===== src/rtl/divider_8bit_seq.sv =====
// Sequential unsigned restoring divider producing one quotient bit per clock.
// Start/Busy/Done handshake; results hold until the next completion or reset.
module divider_8bit_seq #(
   parameter int WIDTH = 8
) (
   input  logic             CLOCK_50,
   input  logic             Reset,
   input  logic             Start,
   input  logic [WIDTH-1:0] Dividend,
   input  logic [WIDTH-1:0] Divisor,
   output logic [WIDTH-1:0] Quotient,
   output logic [WIDTH-1:0] Remainder,
   output logic             Busy,
   output logic             Done,
   output logic             DivByZero
);

   localparam int CW = $clog2(WIDTH) + 1;
   localparam logic [CW-1:0] LAST_ITER = CW'(WIDTH - 1);

   localparam logic [1:0] ST_IDLE  = 2'd0;
   localparam logic [1:0] ST_RUN   = 2'd1;
   localparam logic [1:0] ST_DZERO = 2'd2;

   logic [1:0]       state_r;
   logic [CW-1:0]    count_r;
   logic [WIDTH-1:0] q_r;
   logic [WIDTH-1:0] d_r;
   logic [WIDTH-1:0] r_r;

   logic [WIDTH:0]   rs_s;
   logic [WIDTH-1:0] diff_s;
   logic             ge_s;
   logic [WIDTH-1:0] q_next_s;
   logic [WIDTH-1:0] r_next_s;

   // One restoring step: shift in the next dividend bit and trial-subtract.
   // The partial remainder never exceeds the divisor, so its top bit lives
   // only in the shifted value rs_s and need not be stored.
   always_comb begin
      rs_s     = {r_r, q_r[WIDTH-1]};
      diff_s   = rs_s[WIDTH-1:0] - d_r;
      ge_s     = (rs_s >= {1'b0, d_r});
      q_next_s = {q_r[WIDTH-2:0], ge_s};
      if (ge_s) begin
         r_next_s = diff_s;
      end else begin
         r_next_s = rs_s[WIDTH-1:0];
      end
   end

   // Control FSM, iteration datapath and registered result outputs.
   always_ff @(posedge CLOCK_50) begin
      if (Reset) begin
         state_r   <= ST_IDLE;
         count_r   <= {CW{1'b0}};
         q_r       <= {WIDTH{1'b0}};
         d_r       <= {WIDTH{1'b0}};
         r_r       <= {WIDTH{1'b0}};
         Quotient  <= {WIDTH{1'b0}};
         Remainder <= {WIDTH{1'b0}};
         Busy      <= 1'b0;
         Done      <= 1'b0;
         DivByZero <= 1'b0;
      end else begin
         Done <= 1'b0;
         case (state_r)
            ST_IDLE: begin
               if (Start) begin
                  q_r     <= Dividend;
                  d_r     <= Divisor;
                  r_r     <= {WIDTH{1'b0}};
                  count_r <= {CW{1'b0}};
                  if (Divisor != {WIDTH{1'b0}}) begin
                     state_r <= ST_RUN;
                     Busy    <= 1'b1;
                  end else begin
                     state_r <= ST_DZERO;
                  end
               end
            end
            ST_RUN: begin
               q_r     <= q_next_s;
               r_r     <= r_next_s;
               count_r <= count_r + CW'(1);
               if (count_r == LAST_ITER) begin
                  Quotient  <= q_next_s;
                  Remainder <= r_next_s;
                  DivByZero <= 1'b0;
                  Done      <= 1'b1;
                  Busy      <= 1'b0;
                  state_r   <= ST_IDLE;
               end
            end
            ST_DZERO: begin
               // q_r still holds the dividend captured at accept.
               Quotient  <= {WIDTH{1'b1}};
               Remainder <= q_r;
               DivByZero <= 1'b1;
               Done      <= 1'b1;
               state_r   <= ST_IDLE;
            end
            default: begin
               state_r <= ST_IDLE;
               Busy    <= 1'b0;
            end
         endcase
      end
   end

endmodule

===== config.mk =====
export PLATFORM = ihp-sg13g2
export DESIGN_NAME = divider_8bit_seq
export DESIGN_NICKNAME = d
export VERILOG_FILES = /design/src/rtl/divider_8bit_seq.sv
export SDC_FILE = /design/constraint.sdc
export NUM_CORES = 1
export LEC_CHECK = 0
export BUFFER_PORTS_ARGS = -buffer_cell sg13g2_buf_1
export CAP_MARGIN = 0
export CORE_ASPECT_RATIO = 2
export CORE_MARGIN = 22
export CORE_UTILIZATION = 43
export CTS_BUF_LIST = sg13g2_buf_2
export CTS_CLUSTER_DIAMETER = 80
export DETAILED_ROUTE_END_ITERATION = 10
export PLACE_DENSITY = 0.75
export SLEW_MARGIN = 15
export SYNTH_ARGS = -nofsm -noshare
export SYNTH_HDL_FRONTEND = slang
export SYNTH_SLANG_ARGS = --single-unit

===== constraint.sdc =====
create_clock -name CLOCK_50 -period 1.9 [get_ports CLOCK_50]
set_input_delay 0.19 -clock CLOCK_50 [delete_from_list [all_inputs] [get_ports CLOCK_50]]
set_output_delay 0.19 -clock CLOCK_50 [all_outputs]
set_load 0.03 [all_outputs]

===== ihp-sg13g2_excerpts/config.mk =====
# From ihp-sg13g2/config.mk (excerpt)
# A value set with ?= is a default, which the design's own settings replace.
export DONT_USE_CELLS += \
sg13g2_lgcp_1 \
sg13g2_sighold \
sg13g2_slgcp_1 \
sg13g2_dfrbp_2
export IO_PLACER_V ?= Metal2
export IO_PLACER_H ?= Metal3
export CORE_MARGIN ?= 17.5
export PLACE_DENSITY ?= 0.65
export MIN_ROUTING_LAYER    ?= Metal2
export MAX_ROUTING_LAYER    ?= Metal5

===== ihp-sg13g2_excerpts/tech.lef =====
# From ihp-sg13g2/lef/sg13g2_tech.lef (excerpt)
LAYER Metal2
  TYPE ROUTING ;
  DIRECTION VERTICAL ;
  PITCH 0.48 ;
  WIDTH 0.20 ;
END Metal2
LAYER Metal3
  TYPE ROUTING ;
  DIRECTION HORIZONTAL ;
  PITCH 0.42 ;
  WIDTH 0.20 ;
END Metal3
LAYER Metal4
  TYPE ROUTING ;
  DIRECTION VERTICAL ;
  PITCH 0.48 ;
  WIDTH 0.20 ;
END Metal4
LAYER Metal5
  TYPE ROUTING ;
  DIRECTION HORIZONTAL ;
  PITCH 0.42 ;
  WIDTH 0.20 ;
END Metal5
# From ihp-sg13g2/lef/sg13g2_stdcell.lef (excerpt)
SITE CoreSite
  CLASS CORE ;
  SIZE 0.48 BY 3.78 ;
END CoreSite

===== ihp-sg13g2_excerpts/setRC.tcl =====
# From ihp-sg13g2/setRC.tcl (excerpt)
# kohm/um and pF/um, for estimates until the routed wires are extracted.
set_layer_rc -layer Metal2 -resistance 2.53519E-03 -capacitance 1.69121E-04
set_layer_rc -layer Metal3 -resistance 1.54329E-03 -capacitance 1.82832E-04
set_layer_rc -layer Metal4 -resistance 6.31424E-04 -capacitance 1.66454E-04
set_layer_rc -layer Metal5 -resistance 6.84051E-04 -capacitance 8.57431E-05
set_wire_rc -signal -resistance 2.07259E-03 -capacitance 1.73072E-04
set_wire_rc -clock -resistance 2.48603E-03 -capacitance 1.44812E-04

===== ihp-sg13g2_excerpts/cells.lib =====
/* Parts of the Liberty data used for synthesis and timing (excerpt, values as in the source). It
   holds, for a selection of cell families, the type with the most total area after synthesis (run
   1). It also covers part of the worst setup path after synthesis (run 1). Delay tables are given
   for some arcs of that path. Everything else is left out. */
/* ihp-sg13g2/lib/sg13g2_stdcell_typ_1p20V_25C.lib */
library (sg13g2_stdcell_typ_1p20V_25C) {
  delay_model : table_lookup;
  capacitive_load_unit (1,pf);
  leakage_power_unit : "1pW";
  time_unit : "1ns";
  voltage_unit : "1V";
  input_threshold_pct_fall : 50;
  input_threshold_pct_rise : 50;
  nom_temperature : 25;
  nom_voltage : 1.2;
  output_threshold_pct_fall : 50;
  output_threshold_pct_rise : 50;
  slew_lower_threshold_pct_fall : 20;
  slew_lower_threshold_pct_rise : 20;
  slew_upper_threshold_pct_fall : 80;
  slew_upper_threshold_pct_rise : 80;
  operating_conditions (sg13g2_stdcell_typ_1p20V_25C) {
    process : 1;
    temperature : 25;
    voltage : 1.2;
  }
  lu_table_template (TIMING_DELAY_7x7ds1) {
    variable_1 : input_net_transition;
    variable_2 : total_output_net_capacitance;
  }
  cell (sg13g2_a21oi_1) {
    area : 9.072;
    cell_leakage_power : 114.477;
    pin (Y) {
      direction : "output";
      function : "!((A1*A2)+B1)";
      max_capacitance : 0.3;
    }
    pin (A1) {
      direction : "input";
      capacitance : 0.00301392;
      rise_capacitance : 0.00298592;
      fall_capacitance : 0.00304192;
    }
    pin (A2) {
      direction : "input";
      capacitance : 0.00304949;
      rise_capacitance : 0.00309582;
      fall_capacitance : 0.00300316;
    }
    pin (B1) {
      direction : "input";
      capacitance : 0.00287829;
      rise_capacitance : 0.0029488;
      fall_capacitance : 0.00280779;
    }
  }
  cell (sg13g2_and3_2) {
    area : 12.7008;
    pin (X) {
      direction : "output";
      function : "(A*B*C)";
      max_capacitance : 0.6;
      timing () {
        related_pin : "B";
        timing_sense : positive_unate;
        timing_type : combinational;
        cell_rise (TIMING_DELAY_7x7ds1) {
          index_1 ("0.0186, 0.0966, 0.174, 0.3294, 0.6408, 1.263, 2.5074");
          index_2 ("0.001, 0.0468, 0.078, 0.1296, 0.216, 0.36, 0.6");
          values ( \
            "0.121094, 0.210044, 0.255274, 0.32805, 0.448608, 0.648675, 0.982184", \
            "0.153584, 0.242931, 0.288392, 0.361214, 0.481827, 0.681967, 1.01656", \
            "0.179479, 0.270298, 0.315952, 0.388795, 0.509439, 0.709676, 1.04321", \
            "0.220003, 0.314374, 0.360346, 0.433504, 0.554166, 0.754666, 1.08818", \
            "0.280307, 0.381701, 0.428512, 0.500585, 0.62096, 0.820976, 1.15489", \
            "0.364509, 0.480918, 0.528895, 0.600924, 0.720674, 0.920686, 1.25366", \
            "0.480071, 0.618376, 0.672422, 0.747682, 0.869313, 1.06818, 1.39952" \
          );
        }
      }
    }
    pin (A) {
      direction : "input";
      capacitance : 0.00255446;
      rise_capacitance : 0.00255073;
      fall_capacitance : 0.00255819;
    }
    pin (B) {
      direction : "input";
      capacitance : 0.00252396;
      rise_capacitance : 0.00257083;
      fall_capacitance : 0.00247709;
    }
    pin (C) {
      direction : "input";
      capacitance : 0.00252784;
      rise_capacitance : 0.00258596;
      fall_capacitance : 0.00246972;
    }
  }
  cell (sg13g2_dfrbpq_1) {
    area : 48.9888;
    cell_leakage_power : 510.516;
    pin (Q) {
      direction : "output";
      function : "IQ";
      max_capacitance : 0.3;
    }
    pin (CLK) {
      direction : "input";
      capacitance : 0.00276968;
      rise_capacitance : 0.00296935;
      fall_capacitance : 0.00253673;
    }
    pin (D) {
      direction : "input";
      capacitance : 0.00141962;
      rise_capacitance : 0.00140953;
      fall_capacitance : 0.00142972;
    }
    pin (RESET_B) {
      direction : "input";
      capacitance : 0.00508666;
      rise_capacitance : 0.00509659;
      fall_capacitance : 0.00507838;
    }
    ff (IQ,IQN) {
      clear : "RESET_B'";
      clocked_on : "CLK";
      next_state : "D";
    }
  }
  cell (sg13g2_nand2_1) {
    area : 7.2576;
    cell_leakage_power : 81.2456;
    pin (Y) {
      direction : "output";
      function : "!(A*B)";
      max_capacitance : 0.3;
    }
    pin (A) {
      direction : "input";
      capacitance : 0.00288593;
      rise_capacitance : 0.00292764;
      fall_capacitance : 0.00284422;
    }
    pin (B) {
      direction : "input";
      capacitance : 0.00297812;
      rise_capacitance : 0.00309603;
      fall_capacitance : 0.0028602;
    }
  }
  cell (sg13g2_nand2b_1) {
    area : 9.072;
    pin (Y) {
      direction : "output";
      function : "!(!A_N*B)";
      max_capacitance : 0.3;
      timing () {
        related_pin : "A_N";
        timing_sense : positive_unate;
        timing_type : combinational;
        cell_fall (TIMING_DELAY_7x7ds1) {
          index_1 ("0.0186, 0.0966, 0.174, 0.3294, 0.6408, 1.263, 2.5074");
          index_2 ("0.001, 0.0234, 0.039, 0.0648, 0.108, 0.18, 0.3");
          values ( \
            "0.0626503, 0.158686, 0.222765, 0.32854, 0.505194, 0.799829, 1.29049", \
            "0.0948581, 0.191487, 0.25572, 0.361616, 0.538731, 0.83314, 1.32399", \
            "0.11484, 0.211766, 0.276001, 0.381948, 0.558875, 0.853438, 1.34449", \
            "0.142651, 0.240671, 0.305152, 0.411212, 0.588038, 0.882696, 1.37386", \
            "0.179495, 0.280579, 0.34457, 0.450354, 0.627321, 0.922105, 1.41301", \
            "0.224471, 0.333789, 0.397423, 0.502937, 0.67897, 0.973889, 1.46451", \
            "0.27708, 0.403655, 0.467955, 0.573956, 0.750569, 1.04411, 1.53455" \
          );
        }
      }
    }
    pin (A_N) {
      direction : "input";
      capacitance : 0.00224218;
      rise_capacitance : 0.0022721;
      fall_capacitance : 0.00221226;
    }
    pin (B) {
      direction : "input";
      capacitance : 0.00302537;
      rise_capacitance : 0.00314371;
      fall_capacitance : 0.00290704;
    }
  }
}

# Word level (Yosys, flattened, before mapping)
# Cells that the tools add are included.
word_totals:
  register_bits: 49
  latchBits: 0
  ramBits: 0
  rom_bits: 0
  inputBits: 19
  output_inout_bits: 19
  wordCells: 51
  memories: 0
classes:
  add_sub_neg: 2
  multipliers: 0
  n_div: 0
  magnitude_cmp: 1
  eq_ne: 6
  shifts: 0
  mux: 22
  n_bitwise: 1
  reduce_logical: 9
ops:
  columns: ["cell", "count"]
  rows:
  - ["8-bit case mux with 2 select lines", 4]
  - ["8-bit two-way mux", 5]
  - ["9-bit by 8-bit >= comparator with 1-bit output", 1]
  - ["4-bit case mux with 2 select lines", 1]
  - ["2-bit AND reduction", 4]
  - ["8-bit nonzero test", 1]
  - ["8-bit subtractor", 1]
  - ["2-bit two-way mux", 3]
  - ["2-bit inequality test (second input constant)", 3]
  - ["4-bit by 1-bit adder with 4-bit output (second input constant)", 1]
  - ["4-bit by 3-bit == test with 1-bit output (second input constant)", 1]
  - ["1-bit two-way mux", 4]
  - ["4-bit two-way mux", 1]
  - ["1-bit case mux with 2 select lines", 2]
  - ["2-bit case mux with 2 select lines", 1]
  - ["4-bit AND reduction", 1]
  - ["2-bit nonzero test", 2]
  - ["1-bit case mux with 3 select lines", 1]
  - ["2-bit by 1-bit == test with 1-bit output (second input constant)", 1]
  - ["2-bit == test (second input constant)", 1]
  - ["2-bit zero test", 1]
  - ["1-bit inverter", 1]

# Longest topological paths before layout
# Gate-level depths: netlist (run 1).
logic_depth:
  ltp_word: 4
  ltp_mapped: 9
  depth_no_buf: 8

# Least setup slack after synthesis (run 1)
# No wires, ideal clock.
synth_path:
  path_type: "register -> register"
  startpoint: "reg q_r[7]"
  endpoint: "reg Remainder[7]"
  setup_time_ns: 0.128
  arrival_ns: 1.214
  t_required_ns: 1.772
  path_slack_ns: 0.558
  path_stages_with_launch: 9
  n_path_buf: 0
  path_cell_list: "dfrbpq_1 -> nand2b_1 -> a221oi_1 -> or4_1 -> and3_2 -> nand4_1 -> nand4_1 -> mux2_1 -> o21ai_1"
synth_between:
  elab_chain_cells: 4
  word_cells_on_any_way: 5
synth_lines:
  columns: ["item", "line_no", "source"]
  rows:
  - ["from (decl)", "27", "logic [WIDTH-1:0] q_r;"]
  - ["from (signal assigned)", "57", "q_r <= {WIDTH{1'b0}};"]
  - ["from (signal assigned)", "70", "q_r <= Dividend;"]
  - ["from (signal assigned)", "83", "q_r <= q_next_s;"]
  - ["8-bit subtractor / 9-bit by 8-bit >= comparator with 1-bit output (equally long branches)", "42, 43", null]
  - ["8-bit two-way mux", "45", "if (ge_s) begin"]
  - ["8-bit two-way mux", "86", "if (count_r == LAST_ITER) begin"]
  - ["8-bit case mux with 2 select lines *", "67", "case (state_r)"]
  - ["to (signal assigned)", "61", "Remainder <= {WIDTH{1'b0}};"]
  - ["to (signal assigned)", "88", "Remainder <= r_next_s;"]
  - ["to (signal assigned)", "98", "Remainder <= q_r;"]
  - ["to (decl)", "12", "output logic [WIDTH-1:0] Remainder,"]
# Mark *: on every way between the ends. The rest lies on a longest branch, timed or not. The select of a mux whose other input is x is not followed.
# A chain may end at the register's enable or synchronous reset.

# Worst setup path after layout (run 1)
layout_path:
  startpoint: "reg q_r[7]"
  endpoint: "reg r_r[6]"
layout_between:
  elab_chain_cells: 3
  word_cells_on_any_way: 4
layout_lines:
  columns: ["item", "line_no", "source"]
  rows:
  - ["8-bit subtractor / 9-bit by 8-bit >= comparator with 1-bit output (equally long branches)", "42, 43", null]
  - ["8-bit two-way mux *", "45", null]
  - ["8-bit case mux with 2 select lines *", "67", null]
  - ["to (signal assigned)", "59", "r_r <= {WIDTH{1'b0}};"]
  - ["to (signal assigned)", "72", "r_r <= {WIDTH{1'b0}};"]
  - ["to (signal assigned)", "84", "r_r <= r_next_s;"]
  - ["to (decl)", "29", "logic [WIDTH-1:0] r_r;"]
# Mark *: on every way between the ends. The rest lies on a longest branch, timed or not.

# The excerpt's cells in the synthesized netlist (run 1)
synth_cells_by_type:
  columns: ["cell", "count", "area_um2"]
  rows:
  - ["dfrbpq_1", 49, 2400.5]
  - ["a21oi_1", 45, 408.2]
  - ["nand2_1", 47, 341.1]
  - ["nand2b_1", 13, 117.9]
  - ["and3_2", 1, 12.7]
  - ["types not in the excerpt (28)", 191, 1877.7]
  - ["all cells", 346, 5158.2]

# Cell delays on the worst setup path before layout (run 1)
# No wires, ideal clock.
synth_launch:
  path_type: "register -> register"
  launch_clock_arrival_ns: 0.0000
synth_path_arcs:
  columns: ["cell", "pins", "edges", "input_transition_ns", "fanout", "load_cap_pF", "arc_delay_ns"]
  rows:
  - ["dfrbpq_1", "CLK to Q", "rise to fall", 0.0000, 6, 0.0190, 0.1894]
  - ["nand2b_1", "A_N to Y", "fall to fall", 0.0661, 1, 0.0029, 0.0906]
  - ["a221oi_1", "B1 to Y", "fall to rise", 0.0374, 5, 0.0136, 0.2150]
  - ["or4_1", "C to X", "rise to rise", 0.2366, 2, 0.0057, 0.1588]
  - ["and3_2", "B to X", "rise to rise", 0.0412, 5, 0.0174, 0.1624]
  - ["nand4_1", "D to Y", "rise to fall", 0.0616, 1, 0.0029, 0.1125]
  - ["nand4_1", "B to Y", "fall to rise", 0.0761, 3, 0.0107, 0.0846]
  - ["mux2_1", "S to X", "rise to fall", 0.0712, 1, 0.0031, 0.1674]
  - ["o21ai_1", "B1 to Y", "fall to rise", 0.0364, 1, 0.0014, 0.0332]
synth_capture:
  arrival_ns: 1.2139
  t_required_ns: 1.7722
  path_slack_ns: 0.5584

==> flow_summary.json, run 1 <==
{
  "dp_hpwl_mm": 8.28,
  "finalCritPeriodShare_pct": 84.5,
  "tightest_slew_ns": 0.309,
  "syn-cell-area_sq_mm": 0.00516,
  "cts_resized": 0,
  "synth_top_cell_by_area": "dfrbpq_1",
  "finalWirelength_mm": 10.3,
  "die-area_sq_mm": 0.0242,
  "tns_ns": 0,
  "syn_to_final_growth_pct": 14.9,
  "fp-row-count": 40,
  "n_fill_cell": 712,
  "slew_headroom_pct": 87.7,
  "portBuffers": 37,
  "ios": 38,
  "ys_types": 33,
  "max_freq_mhz": 623,
  "vias_per_cell": 5.89,
  "maxCapViolCount": 0,
  "die_w_um": 121,
  "multi_input_area_sq_mm": 0.00255,
  "grt_overflow": 0,
  "clock_path_buffers": 2,
  "drv_fanout": 0,
  "grt_max_degree": 9,
  "finalWorstSetupSlack_ns": 0.295,
  "outcome": "completed",
  "cp_max_fo": 6,
  "initialDrtViolationCount": 124,
  "cts.sinks": 49,
  "regArea_sq_mm": 0.00240,
  "power.density_mw_per_mm2": 350,
  "dr.pass1.iters": 4,
  "rsz0062_at_grt": "false",
  "finalClockSkew_ns": 0.0184,
  "p_leak_uw": 0.372,
  "rr_startpoint": "q_r[7]",
  "hold_viol": 0,
  "nets": 467,
  "metal2_length_mm": 6.22,
  "vias": 2670,
  "finalSetupViolCount": 0,
  "synthCells": 346,
  "wl_metal3_mm": 3.50,
  "path_class": "reg -> reg",
  "min_period_ns": 1.61,
  "min_path_type": "in -> reg",
  "clkTransAtPathRegs_ns": 0.09,
  "drc": 0,
  "post-place-ws_ns": 0.319,
  "grt_pass1_vias": 2491,
  "rr_endpoint": "r_r[6]",
  "wl_per_cell_um": 22.6,
  "holdBufCountCts": 0,
  "min_from": "Divisor[0]",
  "yosysSeqAreaShare_pct": 46.5,
  "p_total_uw": 2080,
  "hold_depth": 3,
  "place.gp.congestion": 0.501,
  "yosysWarningCount": 1,
  "final_max_slew_viol_count": 0,
  "antenna_left": 0,
  "critPathArrivalTime_ns": 1.76,
  "ys_ff_latch": 49,
  "cts_tree": "done",
  "netlist.area_leader.share_pct": 46.5,
  "die_h_um": 199,
  "cts_setup_buffers": 0,
  "required_ns": 2.06,
  "antenna_cells": 0,
  "r2r_cells": 8,
  "initial_utilization_pct": 44.1,
  "min_to": "d_r[0]",
  "synthTopCellsByArea": "dfrbpq_1 47%, a21oi_1 7.9%, nand2_1 6.6%",
  "cts_root_buffer": "buf_2",
  "gr-usage-all-layers_pct": 6.12,
  "grt_pass1_wl_mm": 15.9,
  "cts-htree-levels": 3,
  "nWellTaps": 0,
  "fin_util_pct": 50.7,
  "antenna_found_initial": 0,
  "avgSynthCellArea_sq_um": 14.9,
  "cp-end-kind": "register",
  "cts_buffers": 9,
  "drive_gt1_share_pct": 3.97,
  "irDropWorstVdd_mv": 3.94,
  "clk_latency_ns": 0.28,
  "critPathLaunchType": "register",
  "fp.coreArea_sq_mm": 0.0117,
  "wl_metal4_um": 541,
  "r2r_slack_ns": 0.29
}
-- cells by family (layout without fill, tap and decap cells) --
kind of cell           count (synthesis)  count (layout)  share of synthesized area, %
XOR/XNOR                              11              11                          3.10
other                                  1              49                         0.141
AND/OR/NAND/NOR                      160             160                          27.5
flip-flops                            49              49                          46.5
buffers and inverters                 30              89                          3.97
multiplexers                           2               2                         0.704
AO/OA/AOI/OAI                         93              93                          18.0
-- state kept, by name (all words and copies together) (netlist names) --
name	cells
Quotient	8
Remainder	8
d_r	8
q_r	8
r_r	8
count_r	4
state_r	2
Busy	1
DivByZero	1
Done	1
-- layout make-up --
cell class / instances / area share (%)
inverters: 13 / 1.22
multi-input cells: 266 / 42.9
flip-flops and latches: 49 / 40.5
tie cells: 49 / 6.00
repair buffers: 60 / 7.34
clock inverters: 7 / 0.643
clock buffers: 9 / 1.38
-- stage by stage --
step / instance area (sq um) / instances / hold slack, ns
finish: 5930 / 453 / 0.0878
CTS: 5930 / 453 / 0.0736
global placement: 5810 / 437 / 0.298
global route: 5930 / 453 / 0.0610
floorplan: 5510 / 394 / 0.292
detailed placement: 5810 / 437 / 0.299
-- placed cells by master, fill, tap and decap left out, types with 5 or more instances in the layout --
cell / count
nor4_1: 5
and2_1: 9
buf_1: 60
nand2b_1: 13
a22oi_1: 5
nor3_1: 13
a21o_1: 8
nor2_1: 28
buf_2: 9
nand3_1: 9
nand3b_1: 5
and3_1: 5
a21oi_1: 45
xnor2_1: 11
tiehi: 49
nand2_1: 47
nor2b_1: 9
inv_1: 19
o21ai_1: 26
dfrbpq_1: 49
a221oi_1: 8
-- power by group --
part	switching [uW]	total, uW	internal (uW)
Combinational	178	284	105
Sequential	29.3	1460	1430
Clock	230	336	105
-- worst max-delay path by stage --
stage	to	depth (start not counted)	slack [ns]	startpoint
final	r_r[6]	8	0.29	q_r[7]
after global routing	r_r[7]	8	0.17	q_r[7]
after CTS	r_r[7]	8	0.31	q_r[7]
after detailed placement	r_r[7]	8	0.32	q_r[7]
after global placement	Remainder[6]	8	0.34	q_r[7]
after floorplan	Remainder[7]	8	0.56	q_r[7]
-- worst max-delay path: stages (launching register included) --
cell and delay [ns]:
dfrbpq_1 0.27, nand2b_1 0.10, a221oi_1 0.13, nor3_1 0.22, nor4_1 0.09, nor4_2 0.21, xnor2_1 0.22, mux2_1 0.21
nand3_1 0.04
-- Yosys cell counts, drive strengths merged --
library cell / n
or2: 3
nor2b: 9
nand2b: 13
mux2: 2
and2: 9
nor3: 13
a21oi: 46
dfrbpq: 49
xnor2: 11
nor4: 6
nand4: 4
a22oi: 5
a21o: 8
o21ai: 26
and3: 6
a221oi: 8
nand3: 9
buf: 17
nand3b: 5
or3: 1
inv: 13
or4: 4
nor2: 31
tiehi: 1
nand2: 47
-- layer usage --
| metal | part of all wire (%) | global-route usage, % |
|---|---|---|
| Metal2 | 61 | 18.0 |
| Metal3 | 34 | 7.37 |
| Metal4 | 5.3 | 0.413 |
| Metal5 | 0 | 0 |
No activity file was read; power rests on OpenSTA's default activity.
==> inputs of run 2 (changes only) <==
- clock period: 1.9 -> 1.65 ns (I/O delays scaled with it)
==> run 2 against run 1 <==
Largest cell class unchanged. Non-clock buffer count rose by 12. Via count rose by 3.9%. Largest power group unchanged. Die area did not move.
==> flow_summary.json, run 2 (same netlist as run 1, synthesis figures left out) <==
{
  "clk_latency_ns": 0.28,
  "gr-usage-all-layers_pct": 6.45,
  "r2r_cells": 8,
  "clock_path_buffers": 2,
  "min_path_type": "in -> reg",
  "drv_fanout": 0,
  "grt_pass1_wl_mm": 16.8,
  "clkTransAtPathRegs_ns": 0.09,
  "nWellTaps": 0,
  "place.gp.congestion": 0.512,
  "grt_overflow": 0,
  "wl_metal3_mm": 3.59,
  "portBuffers": 37,
  "critPathArrivalTime_ns": 1.71,
  "fp.coreArea_sq_mm": 0.0117,
  "fin_util_pct": 51.7,
  "required_ns": 1.80,
  "outcome": "completed",
  "dp_hpwl_mm": 8.68,
  "final_cell_count_no_fill": 465,
  "antenna_found_initial": 0,
  "metal2_length_mm": 6.50,
  "finalCritPeriodShare_pct": 94.2,
  "finalWirelength_mm": 10.7,
  "wl_per_cell_um": 23.0,
  "cp_max_fo": 7,
  "maxCapViolCount": 0,
  "final_cell_mix": "70 x buf_1, 49 x tiehi, 48 x dfrbpq_1",
  "rsz0062_at_grt": "false",
  "finalClockSkew_ns": 0.0153,
  "drive_gt1_share_pct": 4.95,
  "critPathLaunchType": "register",
  "grt_pass1_vias": 2627,
  "dp_cells": 446,
  "top_layer": "Metal4",
  "hold_depth": 3,
  "hold_viol": 0,
  "initialDrtViolationCount": 191,
  "cts_root_buffer": "buf_2",
  "antenna_cells": 0,
  "initial_utilization_pct": 44.1,
  "p_leak_uw": 0.360,
  "final_max_slew_viol_count": 0,
  "power.density_mw_per_mm2": 399,
  "finalSetupViolCount": 0,
  "vias_per_cell": 5.97,
  "die_w_um": 121,
  "p_total_uw": 2410,
  "syn_to_final_growth_pct": 17.1,
  "tightest_slew_ns": 0.369,
  "slew_headroom_pct": 85.3,
  "wl_metal4_um": 612,
  "fp-row-count": 40,
  "die-area_sq_mm": 0.0242,
  "ios": 38,
  "die_h_um": 199,
  "grt_max_degree": 9,
  "dr.pass1.iters": 4,
  "mostFrequentLayoutCell": "buf_1",
  "cp-end-kind": "register",
  "cts.sinks": 49,
  "path_class": "reg -> reg",
  "antenna_left": 0,
  "irDropWorstVdd_mv": 4.87,
  "cts-htree-levels": 3,
  "drc": 0,
  "nets": 479,
  "max_freq_mhz": 644,
  "min_period_ns": 1.55,
  "vias": 2775,
  "cts_tree": "done",
  "tns_ns": 0,
  "cts_buffers": 9
}
run 2: changes by cell type in the layout (fill, tap and decap cells not counted), sizes merged:
| cell | previous run | this run |
|---|---|---|
| buf | 69 | 81 |
run 2: worst paths after layout:
| check | startpoint | endpoint | slack (ns) |
|---|---|---|---|
| worst min-delay path | Divisor[7] | d_r[7] | 0.07 |
| worst min register to register | DivByZero | DivByZero | 0.32 |
| worst max register to register | r_r[5] | Remainder[4] | 0.1 |
| worst max-delay path | r_r[5] | Remainder[4] | 0.1 |
run 2: critical path, stage by stage, from the launching register on:
cell and delay (ns):
dfrbpq_1 0.27, nor2b_1 0.13, nor3_1 0.21, nand3b_1 0.16, a21o_1 0.16, a22oi_1 0.14, xnor2_1 0.14, o21ai_1 0.11
nor2b_1 0.11
run 2: cell type report:
cell class / count / area, sq um
fill: 755 / 5640
inverter: 13 / 72.6
multi-input combinational: 266 / 2560
tie: 49 / 356
sequential: 49 / 2400
clock buffer: 9 / 81.6
clock inverter: 7 / 38.1
timing repair buffer: 72 / 532
run 2: layer usage:
metal,up-vias,global-route usage (%)
Metal4,0,0.334
Metal3,112,7.47
Metal5,-,0
Metal2,1237,19.4
Metal1,1426,-
run 2: metrics by stage:
step | hold slack (ns) | setup slack [ns] | cell area, sq um
2_1_floorplan | 0.271 | 0.308 | 5510
3_3_place_gp | 0.300 | 0.105 | 5880
3_5_place_dp | 0.299 | 0.0662 | 5880
4_1_cts | 0.0398 | 0.0240 | 5990
5_1_grt | 0.0199 | 0.0370 | 6040
6_report | 0.0668 | 0.0961 | 6040
run 2: power by group:
group / internal (uW) / switching [uW] / total, uW
Sequential: 1650 / 36.7 / 1680
Clock: 121 / 261 / 383
Combinational: 133 / 213 / 345
Total: 1900 / 511 / 2410
run 2: repair_timing:
action | in CTS | in global routing
endpoints found under the setup margin | 0 | 6
hold buffers | 0 | 0
resized for setup | 0 | 3
setup buffers | 0 | 3
